File: src/rtl/lm70_spi_responder_pkg.sv
// Shared definitions for the LM70 SPI responder model.
//   state_e         : responder FSM states
//   FRAME_BITS      : bits per read frame and per configuration write
//   CMD_SHUTDOWN    : configuration low byte that enters shutdown
//   CMD_CONTINUOUS  : configuration low byte that returns to continuous conversion
//   ID_WORD_DEFAULT : frame returned while in shutdown
package lm70_spi_responder_pkg;

    typedef enum logic [1:0] {
        StIdle  = 2'b00,
        StRead  = 2'b01,
        StWrite = 2'b10,
        StDone  = 2'b11
    } state_e;

    localparam int unsigned FRAME_BITS      = 16;
    localparam logic [4:0]  LAST_BIT        = 5'(FRAME_BITS - 1);
    localparam logic [7:0]  CMD_SHUTDOWN    = 8'hFF;
    localparam logic [7:0]  CMD_CONTINUOUS  = 8'h00;
    localparam logic [15:0] ID_WORD_DEFAULT = 16'h8100;

endpackage

File: src/rtl/lm70_spi_responder_spi_in_sync.sv
// N-stage input synchronizer with rise/fall detection on the synchronized value.
//   clk, rst_n : block clock, asynchronous active-low reset
//   din        : asynchronous input pin
//   dout       : synchronized level
//   rise, fall : single-clk pulses on synchronized edges
module lm70_spi_responder_spi_in_sync #(
    parameter int unsigned STAGES    = 2,
    parameter logic        RESET_VAL = 1'b0
) (
    input  logic clk,
    input  logic rst_n,
    input  logic din,
    output logic dout,
    output logic rise,
    output logic fall
);

    logic [STAGES-1:0] sync_q;
    logic              prev_q;

    always_ff @(posedge clk or negedge rst_n) begin
        if (!rst_n) begin
            sync_q <= {STAGES{RESET_VAL}};
            prev_q <= RESET_VAL;
        end else begin
            sync_q <= {sync_q[STAGES-2:0], din};
            prev_q <= sync_q[STAGES-1];
        end
    end

    always_comb begin
        dout = sync_q[STAGES-1];
        rise = sync_q[STAGES-1] & ~prev_q;
        fall = ~sync_q[STAGES-1] & prev_q;
    end

endmodule

File: src/rtl/lm70_spi_responder.sv
// Behavioural LM70 temperature sensor, SPI side. Shifts out a 16-bit frame on the
// controller's SCK falling edges, then accepts an optional 16-bit configuration write.
//   clk, rst_n          : block clock (>= 4x SCK), asynchronous active-low reset
//   cs_n_i, sck_i       : chip select and serial clock from the controller
//   sio_i               : SIO as driven by the controller
//   sio_o, sio_oe       : SIO data / drive enable from the responder
//   temp_i, temp_load_i : temperature (0.25 C/LSB) and its load strobe
//   shutdown_o          : current shutdown mode
//   frame_done_o        : pulse on a completed 16-bit read
//   write_done_o        : pulse on a completed 16-bit write
module lm70_spi_responder
    import lm70_spi_responder_pkg::*;
#(
    parameter logic [15:0] ID_WORD     = ID_WORD_DEFAULT,
    parameter logic [4:0]  TRAIL_BITS  = 5'b11111,
    parameter int unsigned SYNC_STAGES = 2
) (
    input  logic        clk,
    input  logic        rst_n,
    input  logic        cs_n_i,
    input  logic        sck_i,
    input  logic        sio_i,
    output logic        sio_o,
    output logic        sio_oe,
    input  logic [10:0] temp_i,
    input  logic        temp_load_i,
    output logic        shutdown_o,
    output logic        frame_done_o,
    output logic        write_done_o
);

    localparam int unsigned WARM_CYCLES = SYNC_STAGES + 1;
    localparam int unsigned WARM_W      = $clog2(WARM_CYCLES + 1);

    logic cs_s, cs_rise, cs_fall;
    logic sck_s, sck_rise, sck_fall;
    logic sio_s, sio_rise, sio_fall;

    lm70_spi_responder_spi_in_sync #(.STAGES(SYNC_STAGES), .RESET_VAL(1'b1)) u_cs_sync (
        .clk  (clk),
        .rst_n(rst_n),
        .din  (cs_n_i),
        .dout (cs_s),
        .rise (cs_rise),
        .fall (cs_fall)
    );

    lm70_spi_responder_spi_in_sync #(.STAGES(SYNC_STAGES), .RESET_VAL(1'b0)) u_sck_sync (
        .clk  (clk),
        .rst_n(rst_n),
        .din  (sck_i),
        .dout (sck_s),
        .rise (sck_rise),
        .fall (sck_fall)
    );

    lm70_spi_responder_spi_in_sync #(.STAGES(SYNC_STAGES), .RESET_VAL(1'b0)) u_sio_sync (
        .clk  (clk),
        .rst_n(rst_n),
        .din  (sio_i),
        .dout (sio_s),
        .rise (sio_rise),
        .fall (sio_fall)
    );

    state_e           state_q, state_d;
    logic [15:0]      tx_q;
    logic [15:0]      rx_q, rx_next;
    logic [4:0]       bit_cnt_q;
    logic [10:0]      temp_hold_q;
    logic             shutdown_q;
    logic             frame_done_q, write_done_q;
    logic [WARM_W-1:0] warm_q;
    logic             sync_ready;
    logic [15:0]      frame_word;
    logic             last_bit;
    logic             unused_sig;

    // The CS synchronizer presets to "deselected", so if CS is already low when reset
    // releases, the flush of the preset looks like a falling edge. Ignore CS edges until
    // the chain holds only real pin samples.
    assign sync_ready = (warm_q == WARM_W'(WARM_CYCLES));
    assign last_bit   = (bit_cnt_q == LAST_BIT);
    assign frame_word = shutdown_q ? ID_WORD : {temp_hold_q, TRAIL_BITS};
    assign rx_next    = {rx_q[14:0], sio_s};
    assign unused_sig = sio_rise ^ sio_fall ^ sck_s ^ rx_q[15];

    // State register
    always_ff @(posedge clk or negedge rst_n) begin
        if (!rst_n) begin
            state_q <= StIdle;
        end else begin
            state_q <= state_d;
        end
    end

    // Next state; a CS rising edge overrides any SCK edge in the same clk
    always_comb begin
        state_d = state_q;
        if (cs_rise) begin
            state_d = StIdle;
        end else begin
            unique case (state_q)
                StIdle:  if (cs_fall && sync_ready) state_d = StRead;
                StRead:  if (sck_fall && last_bit)  state_d = StWrite;
                StWrite: if (sck_rise && last_bit)  state_d = StDone;
                StDone:  state_d = StDone;
            endcase
        end
    end

    // Outputs
    always_comb begin
        sio_oe       = (state_q == StRead);
        sio_o        = tx_q[15];
        shutdown_o   = shutdown_q;
        frame_done_o = frame_done_q;
        write_done_o = write_done_q;
    end

    // Datapath: shift registers, bit counter, mode, pulses
    always_ff @(posedge clk or negedge rst_n) begin
        if (!rst_n) begin
            tx_q         <= '0;
            rx_q         <= '0;
            bit_cnt_q    <= '0;
            temp_hold_q  <= '0;
            shutdown_q   <= 1'b0;
            frame_done_q <= 1'b0;
            write_done_q <= 1'b0;
            warm_q       <= '0;
        end else begin
            frame_done_q <= 1'b0;
            write_done_q <= 1'b0;
            if (!sync_ready) begin
                warm_q <= warm_q + WARM_W'(1);
            end
            if (temp_load_i && cs_s) begin
                temp_hold_q <= temp_i;
            end
            if (cs_rise) begin
                bit_cnt_q <= '0;
            end else begin
                unique case (state_q)
                    StIdle: begin
                        if (cs_fall && sync_ready) begin
                            tx_q      <= frame_word;
                            bit_cnt_q <= '0;
                        end
                    end
                    StRead: begin
                        if (sck_fall) begin
                            tx_q <= {tx_q[14:0], 1'b0};
                            if (last_bit) begin
                                bit_cnt_q    <= '0;
                                frame_done_q <= 1'b1;
                            end else begin
                                bit_cnt_q <= bit_cnt_q + 5'd1;
                            end
                        end
                    end
                    StWrite: begin
                        if (sck_rise) begin
                            rx_q <= rx_next;
                            if (last_bit) begin
                                bit_cnt_q    <= '0;
                                write_done_q <= 1'b1;
                                if (rx_next[7:0] == CMD_SHUTDOWN) begin
                                    shutdown_q <= 1'b1;
                                end else if (rx_next[7:0] == CMD_CONTINUOUS) begin
                                    shutdown_q <= 1'b0;
                                end
                            end else begin
                                bit_cnt_q <= bit_cnt_q + 5'd1;
                            end
                        end
                    end
                    StDone: begin
                        bit_cnt_q <= bit_cnt_q;
                    end
                endcase
            end
        end
    end

endmodule

File: config.mk
export PLATFORM = ihp-sg13g2
export DESIGN_NAME = lm70_spi_responder
export DESIGN_NICKNAME = d
export VERILOG_FILES = /design/src/rtl/lm70_spi_responder_pkg.sv /design/src/rtl/lm70_spi_responder_spi_in_sync.sv /design/src/rtl/lm70_spi_responder.sv
export SDC_FILE = /design/constraint.sdc
export NUM_CORES = 1
export LEC_CHECK = 0
export ABC_AREA = 1
export BUFFER_PORTS_ARGS = -buffer_cell sg13g2_buf_2
export CAP_MARGIN = 30
export CORE_UTILIZATION = 58
export DETAILED_ROUTE_END_ITERATION = 8
export GPL_ROUTABILITY_DRIVEN = 0
export PLACE_DENSITY_LB_ADDON = 0.15
export REMOVE_ABC_BUFFERS = 1
export SYNTH_ARGS = -nofsm -noshare
export SYNTH_HDL_FRONTEND = slang
export SYNTH_HIERARCHICAL = 1
export SYNTH_SLANG_ARGS = --single-unit
File: constraint.sdc
create_clock -name clk -period 1.11 [get_ports clk]
set_input_delay 0.1665 -clock clk [delete_from_list [all_inputs] [get_ports clk]]
set_output_delay 0.1665 -clock clk [all_outputs]
set_load 0.03 [all_outputs]
==> flow_summary.yaml, run 1 <==
global_routing:
  grt_pass1_wl_mm: 9.94
  first_global_vias: 1744
  grtUsageTotal: 0.0615
  grt_max_degree: 9
  antenna_found_initial: 0
  overflow: 0
die:
  die_area_um2: 14700
  num_rows: 22
  io_pins: 22
  dieHeight_um: 121
  die_width_um: 121
  coreArea_um2: 7110
  taps: 0
  start_util: 0.605
critical_path:
  crit_fanout: 8
  crit_buf_inv: 3
  crit_required_ns: 1.21
  cp.arrival_ns: 1.11
  cp_common_cell: "nor2_2"
  cp_top_family: "simple AND/OR/NAND/NOR gates"
  crit_cells: 8
  worstPathCellList: "inv_4 -> nor2_2 -> inv_1 -> nor2_2 -> nor2b_2 -> nand2b_2 -> buf_1 -> o21ai_1"
  cp-start-kind: "flop"
  slowest_delay_ns: 0.23
  reg2reg_depth: 8
  crit_slowest_cell: "dfrbpq_1"
  cp-end-kind: "flop"
  path_class: "reg -> reg"
timing:
  whs_ns: 0.0359
  fin_skew_ns: 0.00466
  finalHoldViolCount: 0
  setup_viol: 0
  min_period_over_period: 0.911
  fanout_violations: 0
  post-route-min-period_ns: 1.01
  fmax_ghz: 0.989
  tns_ns: 0
  tightest_slew_ns: 0.236
  drv_slew: 0
  relSlewSlack: 0.906
finish:
  antenna_cells: 0
  area_growth_pct: 10.9
  design_area_um2: 4760
  drive_above_1_share: 0.242
  register_area_um2: 2650
  multi_input_area_um2: 1400
  fill_cells: 325
  stdcell_count: 281
  nets: 298
synth:
  syn_area_per_cell_um2: 18.8
  netlist_area_um2: 4300
  synth_warnings: 6
  synthCells: 229
clock_network:
  htree_levels: 3
  cts_tree: "done"
  clockBufferDepth: 2
  clkSlewWorstSetupHoldPaths_ns: 0.05
  clock_latency_ns: 0.23
  root_buffer: "buf_4"
  numCtsBuffers: 9
  clock_sinks: 54
routing:
  wl_mm: 6.11
  dr.pass1.iters: 4
  vias_per_cell: 5.92
  ant_nets: 0
  drtIter0Drc: 80
  num_vias: 1663
  wl_per_cell_um: 21.7
  drc: 0
status:
  status: "complete, no violations"
pwr:
  power.density_nw_per_um2: 1140
  power_leakage_nw: 177
  max-vdd-ir-drop_v: 0.0122
place:
  portBuffers: 21
  numPlacedInstances: 263
  hpwl_mm: 4.43
  placed_area_um2: 4540
flow_run:
  drv_cap: 0
min_path:
  hold_path_depth: 2
  hp-class: "in -> reg"
-- path summary, 6_finish.rpt --
check                                                      end                            from  slack, ns
max in group asynchronous               state_q[0]$_DFFE_PN0P_                           rst_n       0.63
worst min-delay path             u_cs_sync/sync_q[0]$_DFF_PN1_                          cs_n_i       0.04
worst max register to register             tx_q[8]$_DFFE_PN0P_   u_cs_sync/sync_q[1]$_DFF_PN1_        0.1
worst min register to register  u_sio_sync/sync_q[1]$_DFF_PN0_  u_sio_sync/sync_q[0]$_DFF_PN0_       0.20
worst max-delay path                       tx_q[8]$_DFFE_PN0P_   u_cs_sync/sync_q[1]$_DFF_PN1_        0.1
min in group asynchronous           temp_hold_q[8]$_DFFE_PN0P_                           rst_n       0.18
-- flip-flops by register name, indices dropped and copies added, names as in the netlist --
name	flops
bit_cnt_q	5
frame_done_o	1
rx_q	7
shutdown_o	1
state_q	2
temp_hold_q	11
tx_q	16
u_cs_sync/prev_q	1
u_cs_sync/sync_q	2
u_sck_sync/prev_q	1
u_sck_sync/sync_q	2
u_sio_sync/sync_q	2
warm_q	2
write_done_o	1
-- through the flow --
stage / util / setup WS (ns) / power [mW]
2_1_floorplan: - / 0.125 / 4.32
3_3_place_gp: 0.638 / 0.104 / 4.65
3_5_place_dp: 0.638 / 0.0862 / 4.70
4_1_cts: 0.658 / 0.0613 / 5.39
5_1_grt: 0.671 / -0.00750 / 5.69
6_report: 0.671 / 0.0986 / 5.42
-- cell type report --
cell class / count / area share
clock buffers: 9 / 0.0274
clock inverters: 2 / 0.00228
inverters: 23 / 0.0312
multi-input cells: 145 / 0.293
flip-flops and latches: 54 / 0.556
repair buffers: 48 / 0.0903
-- repair_timing --
item	4_1_cts	5_1_grt
gates resized for setup	0	7
setup buffers	0	5
hold buffers	0	2
endpoints found under the setup margin	0	13
hold endpoints to repair	0	2
-- power by group --
part           switching, mW  internal [mW]
Clock                  0.397          0.304
Sequential             0.238           3.35
Combinational          0.656          0.474
Total                   1.29           4.13
-- metal layers --
metal | wire length, µm | GRT usage | part of all wire | vias to the layer above
Metal5 | 0 | 0 | 0 | -
Metal1 | - | - | - | 902
Metal3 | 2710 | 0.0971 | 0.44 | 24
Metal4 | 84 | 0 | 0.014 | 0
Metal2 | 3310 | 0.156 | 0.54 | 737
-- worst register-to-register path: cells and delay by family, from the launching register on --
kind	cells	stage delay [ns]
DFF	1	0.23
and+or+nand+nor	4	0.29
AOI/OAI and AO/OA	1	0.12
buffers and inverters	3	0.25
-- cell usage in the layout, fill, tap and decap left out, types with 6 or more instances in the layout --
cell / count
buf_1: 19
a21oi_1: 9
nand3_1: 7
a22oi_1: 9
inv_2: 7
nor2_2: 10
nor2_1: 9
buf_4: 9
nand2_1: 46
inv_1: 16
nand2_2: 6
dfrbpq_1: 52
mux2_1: 10
o21ai_1: 24
buf_2: 26
No activity file was read; power rests on OpenSTA's default activity.
==> run 2: changes to the inputs <==
--- a/config.mk
+++ b/config.mk
@@ -8,7 +8,7 @@
 export ABC_AREA = 1
 export BUFFER_PORTS_ARGS = -buffer_cell sg13g2_buf_2
 export CAP_MARGIN = 30
-export CORE_UTILIZATION = 58
+export CORE_UTILIZATION = 52
 export DETAILED_ROUTE_END_ITERATION = 8
 export GPL_ROUTABILITY_DRIVEN = 0
 export PLACE_DENSITY_LB_ADDON = 0.15
==> constraint.sdc (replaced) <==
create_clock -name clk -period 0.8 [get_ports clk]
set_input_delay 0.12 -clock clk [delete_from_list [all_inputs] [get_ports clk]]
set_output_delay 0.12 -clock clk [all_outputs]
set_load 0.03 [all_outputs]
==> run 2 against run 1 <==
The flow now finishes with violations (negative setup slack). First-iteration DRC count decreased by 23%. Combinational power increased by 85%. Sequential cell count unchanged. Cell count increased by 12%. Non-clock buffer count increased by 34. Maximum frequency increased by 3.0%. Worst setup slack got worse by 0.28 ns. Clock skew decreased by 0.0015 ns. Hold slack improved by 0.034 ns. Largest cell class unchanged.
==> flow_summary.yaml, run 2 (same netlist as run 1, synthesis figures left out) <==
die:
  io_pins: 22
  die_width_um: 126
  num_rows: 23
  coreArea_um2: 7850
  taps: 0
  die_area_um2: 15900
  start_util: 0.548
  dieHeight_um: 126
routing:
  ant_nets: 0
  wl_mm: 6.46
  drtIter0Drc: 62
  wl_per_cell_um: 20.5
  num_vias: 1731
  drc: 0
  dr.pass1.iters: 4
  vias_per_cell: 5.50
min_path:
  hold_path_depth: 3
  hp-class: "in -> reg"
  hp-start: "temp_i[3]"
  min_to: "temp_hold_q[3]$_DFFE_PN0P_"
timing:
  tightest_slew_ns: 0.162
  finalHoldViolCount: 0
  min_period_over_period: 1.23
  whs_ns: 0.0696
  fmax_ghz: 1.02
  post-route-min-period_ns: 0.982
  relSlewSlack: 0.936
  setup_ws_ns: -0.182
  fin_skew_ns: 0.00321
  drv_slew: 0
  rsz0062_at_grt: "yes"
  setup_viol: 33
  tns_ns: -3.97
  fanout_violations: 0
status:
  status: "finished, violations left"
  violations: "negative setup slack"
pwr:
  seqPwrFrac: 0.620
  max-vdd-ir-drop_v: 0.0162
  power_leakage_nw: 198
  power.density_nw_per_um2: 1520
  p_sw_frac: 0.237
  p_sw_mw: 1.90
  p_comb_frac: 0.260
  p_int_mw: 6.13
  clkPwrFrac: 0.120
global_routing:
  grtUsageTotal: 0.0594
  overflow: 0
  grt_max_degree: 9
  grt_pass1_wl_mm: 10.6
  first_global_vias: 1808
  antenna_found_initial: 0
clock_network:
  root_buffer: "buf_4"
  numCtsBuffers: 9
  clockBufferDepth: 2
  clkSlewWorstSetupHoldPaths_ns: 0.05
  htree_levels: 3
  cts_tree: "done"
  clock_latency_ns: 0.23
  clock_sinks: 54
critical_path:
  r2r-start: "u_cs_sync/prev_q$_DFF_PN1_"
  path_class: "reg -> reg"
  reg2reg_depth: 8
  cp.arrival_ns: 1.08
  crit_required_ns: 0.89
  cp-start-kind: "flop"
  cp-end-kind: "flop"
  reg2reg_to: "tx_q[13]$_DFFE_PN0P_"
  crit_fanout: 8
  rrSetupSlack_ns: -0.18
finish:
  largest_reg_flops: 16
  register_area_um2: 2660
  antenna_cells: 0
  largestRegisters: "tx_q: 16 flops, temp_hold_q: 11 flops, rx_q: 7 flops"
  stdcell_count: 315
  area_growth_pct: 23.4
  nets: 332
  multi_input_area_um2: 1440
  final_common_cell: "dfrbpq_1"
  fill_cells: 366
  top_register: "tx_q"
  final_cell_mix: "dfrbpq_1 (46), nand2_1 (38), buf_2 (34)"
  drive_above_1_share: 0.343
place:
  pre_cts_slack_ns: -0.151
  portBuffers: 21
  numPlacedInstances: 290
  hpwl_mm: 4.67
flow_run:
  drv_cap: 0
run 2: cell count changes in the layout (fill, tap and decap cells not counted), moves of 8 or more:
| cell | before | now |
|---|---|---|
| nand2_1 | 46 | 38 |
| buf_1 | 19 | 32 |
| nand2_2 | 6 | 14 |
| buf_2 | 26 | 34 |
run 2: layout make-up:
class | instances | area share
Clock buffer | 9 | 0.0246
Sequential cell | 54 | 0.502
Timing Repair Buffer | 82 | 0.170
Clock inverter | 2 | 0.00205
Multi-Input combinational cell | 145 | 0.272
Inverter | 23 | 0.0294
run 2: power by group through the flow:
stage	clock, mW	combinational [mW]	sequential [mW]
after floorplan	0	1.03	4.96
after global placement	0	1.64	4.98
after detailed placement	0	1.67	5.00
after CTS	0.999	1.98	4.96
after global routing	1.08	2.33	5.04
final	0.964	2.09	4.98
run 2: critical path, cell delays in order (launching register included):
cell	delay [ns]
dfrbpq_2	0.20
inv_2	0.04
nor2_2	0.05
buf_2	0.09
nor3_2	0.12
nand2b_2	0.08
buf_8	0.11
buf_16	0.08
o21ai_1	0.09
run 2: timing repair:
| item | in CTS | in global routing |
|---|---|---|
| endpoints found under the hold margin | 3 | 0 |
| setup buffers | 7 | 7 |
| pin swaps | 17 | 11 |
| resized for setup | 21 | 21 |
| hold buffers | 3 | 0 |
| setup endpoints to repair | 42 | 34 |
| gates cloned | 0 | 0 |
run 2: how the worst max path moves through the flow:
stage,from,to,slack [ns],cells past startpoint
floorplan,u_cs_sync/sync_q[1]$_DFF_PN1_,tx_q[0]$_DFFE_PN0P_,-0.18,9
global placement,u_cs_sync/sync_q[1]$_DFF_PN1_,tx_q[5]$_DFFE_PN0P_,-0.14,8
detailed placement,u_cs_sync/sync_q[1]$_DFF_PN1_,rx_q[3]$_DFFE_PN0P_,-0.15,8
CTS,u_cs_sync/sync_q[1]$_DFF_PN1_,tx_q[6]$_DFFE_PN0P_,-0.12,9
global route,u_cs_sync/prev_q$_DFF_PN1_,tx_q[0]$_DFFE_PN0P_,-0.23,9
finish,u_cs_sync/prev_q$_DFF_PN1_,tx_q[13]$_DFFE_PN0P_,-0.18,8
run 2: layer usage:
layer | GRT usage | routed length (µm) | vias to the layer above | part of all wire
Metal2 | 0.146 | 3530 | 753 | 0.55
Metal5 | 0 | 0 | - | 0
Metal4 | 0 | 75 | 0 | 0.012
Metal3 | 0.0974 | 2850 | 16 | 0.44
Metal1 | - | - | 962 | -
run 2: metrics by stage:
step / total power [mW] / util / area, µm²
floorplan: 5.99 / - / 4180
global placement: 6.62 / 0.614 / 4820
detailed placement: 6.67 / 0.614 / 4820
CTS: 7.94 / 0.662 / 5200
global route: 8.45 / 0.676 / 5300
finish: 8.04 / 0.676 / 5300
==> run 3: changes to the inputs <==
--- a/config.mk
+++ b/config.mk
@@ -15,5 +15,4 @@
 export REMOVE_ABC_BUFFERS = 1
 export SYNTH_ARGS = -nofsm -noshare
 export SYNTH_HDL_FRONTEND = slang
-export SYNTH_HIERARCHICAL = 1
 export SYNTH_SLANG_ARGS = --single-unit
==> run 3 against run 2 <==
The run still ends with negative setup slack unresolved. Die area fell by 1.7%. Critical endpoint is now state_q[1]$_DFFE_PN0P_. Clock skew increased by 0.00054 ns. Non-clock buffer count up 12. Cell area up 2.7%. Highest routed layer unchanged. Critical path type unchanged.
==> flow_summary.yaml, run 3 <==
die:
  coreArea_um2: 7760
  num_rows: 23
  dieHeight_um: 125
  die_width_um: 125
  taps: 0
  die_area_um2: 15600
  start_util: 0.541
  io_pins: 22
synth:
  yosysMostFrequentCell: "dfrbpq_1"
  netlist.area_leader.share: 0.630
  syn_area_per_cell_um2: 19.2
  yosys-top-cells-area: "dfrbpq_1 (63%), nand2_1 (6.7%), mux2_1 (6.5%)"
  synth_top_area_cell: "dfrbpq_1"
  synth.distinct_cells: 23
  synthCells: 219
  synth_flop_cell: "dfrbpq_1"
  ys_seq_area_frac: 0.630
  synth_warnings: 1
  netlist_area_um2: 4200
  netlist_top_cells_count: "dfrbpq_1 (54), nand2_1 (39), o21ai_1 (23)"
  ys_seq_elements: 54
timing:
  post-route-min-period_ns: 0.916
  finalHoldViolCount: 0
  tightest_slew_ns: 0.206
  fmax_ghz: 1.09
  rsz0062_at_grt: "yes"
  relSlewSlack: 0.918
  drv_slew: 0
  min_period_over_period: 1.14
  fin_skew_ns: 0.00375
  setup_viol: 34
  fanout_violations: 0
  setup_ws_ns: -0.116
clock_network:
  clock_latency_ns: 0.24
  cts_tree: "done"
  numCtsBuffers: 9
  clock_sinks: 54
  clockBufferDepth: 2
  clkSlewWorstSetupHoldPaths_ns: 0.05
  htree_levels: 3
  root_buffer: "buf_4"
finish:
  final_cell_mix: "dfrbpq_1 (49), buf_1 (42), buf_2 (31)"
  fill_cells: 370
  final_common_cell: "dfrbpq_1"
  largestRegisters: "tx_q: 16 flops, temp_hold_q: 11 flops, rx_q: 7 flops"
  drive_above_1_share: 0.324
  nets: 335
  largest_reg_flops: 16
  antenna_cells: 0
  area_growth_pct: 29.7
  top_register: "tx_q"
  design_area_um2: 5450
global_routing:
  overflow: 0
  grt_pass1_wl_mm: 10.9
  antenna_found_initial: 0
  grtUsageTotal: 0.0630
  grt_max_degree: 9
  first_global_vias: 1891
routing:
  ant_nets: 0
  vias_per_cell: 5.57
  wl_per_cell_um: 21.0
  drc: 0
  dr.pass1.iters: 4
  drtIter0Drc: 84
  num_vias: 1771
  wl_mm: 6.68
pwr:
  total_power_mw: 8.34
  power.density_nw_per_um2: 1530
  power_leakage_nw: 182
  max-vdd-ir-drop_v: 0.0151
critical_path:
  crit_required_ns: 0.92
  cp.arrival_ns: 1.04
  cp-end-kind: "flop"
  cp-start-kind: "flop"
  path_class: "reg -> reg"
  crit_fanout: 3
place:
  placed_area_um2: 4850
  hpwl_mm: 4.65
  portBuffers: 21
flow_run:
  drv_cap: 0
status:
  violations: "negative setup slack"
  status: "finished, violations left"
min_path:
  hp-class: "in -> reg"
## run 3: layer usage
layer   vias to the layer above  GRT usage  wire length (µm)
Metal5                        -          0                 0
Metal1                      977          -                 -
Metal4                        0    0.00215               196
Metal2                      763      0.160              3650
Metal3                       31     0.0983              2830
## run 3: final cells by class
cell class                 instances  area [µm²]  share of cell area
timing repair buffer              94        1050               0.192
clock inverter                     2        10.9             0.00200
multi-input combinational        139        1470               0.269
inverter                          20         138              0.0253
sequential                        54        2650               0.488
clock buffer                       9         131              0.0240
## run 3: cell families (layout without fill, tap and decap cells)
family          Yosys count  after routing  share of synthesized area
simple gates             80             80                      0.159
flops                    54             54                      0.630
buf+inv                  26            125                     0.0454
compound gates           43             43                     0.0968
mux                      15             15                     0.0649
xor+xnor                  1              1                    0.00346
## run 3: report_power, final
part	total (mW)	switching [mW]	internal (mW)
combinational	2.45	1.16	1.29
sequential	4.92	0.287	4.63
clock	0.974	0.551	0.422
total	8.34	2.00	6.34
## run 3: repair_timing
action | 4_1_cts | 5_1_grt
setup buffers | 8 | 6
hold buffers | 3 | 0
pin swaps | 10 | 7
gates resized for setup | 48 | 13
hold endpoints to repair | 3 | 0
endpoints found under the setup margin | 43 | 36
## run 3: worst paths after layout
path | depth (start not counted) | slack, ns | start | end
min | 3 | 0.06 | temp_i[3] | temp_hold_q[3]$_DFFE_PN0P_
max | 8 | -0.12 | u_sck_sync.prev_q$_DFF_PN0_ | state_q[1]$_DFFE_PN0P_
min in group asynchronous | 1 | 0.11 | rst_n | temp_hold_q[1]$_DFFE_PN0P_
max in group asynchronous | 2 | 0.42 | rst_n | tx_q[0]$_DFFE_PN0P_
max reg2reg | 8 | -0.12 | u_sck_sync.prev_q$_DFF_PN0_ | state_q[1]$_DFFE_PN0P_
min reg2reg | 0 | 0.20 | u_sck_sync.sync_q[0]$_DFF_PN0_ | u_sck_sync.sync_q[1]$_DFF_PN0_
## run 3: critical path, stage by stage (launching register included)
cell	delay, ns
dfrbpq_1	0.18
buf_2	0.08
nor3_2	0.09
nand2b_1	0.09
nand2_1	0.07
nor2_2	0.10
buf_1	0.09
buf_2	0.07
a21oi_2	0.04
## run 3: stage by stage
stage / hold WS, ns / utilization / instances / setup WS [ns] / setup TNS, ns
after floorplan: 0.152 / - / 213 / -0.236 / -4.07
after global placement: 0.184 / 0.625 / 292 / -0.121 / -2.49
after detailed placement: 0.184 / 0.625 / 292 / -0.142 / -3.09
after CTS: 0.0505 / 0.690 / 314 / -0.102 / -2.67
after global routing: 0.0455 / 0.701 / 318 / -0.200 / -5.15
final: 0.0626 / 0.701 / 318 / -0.116 / -3.03
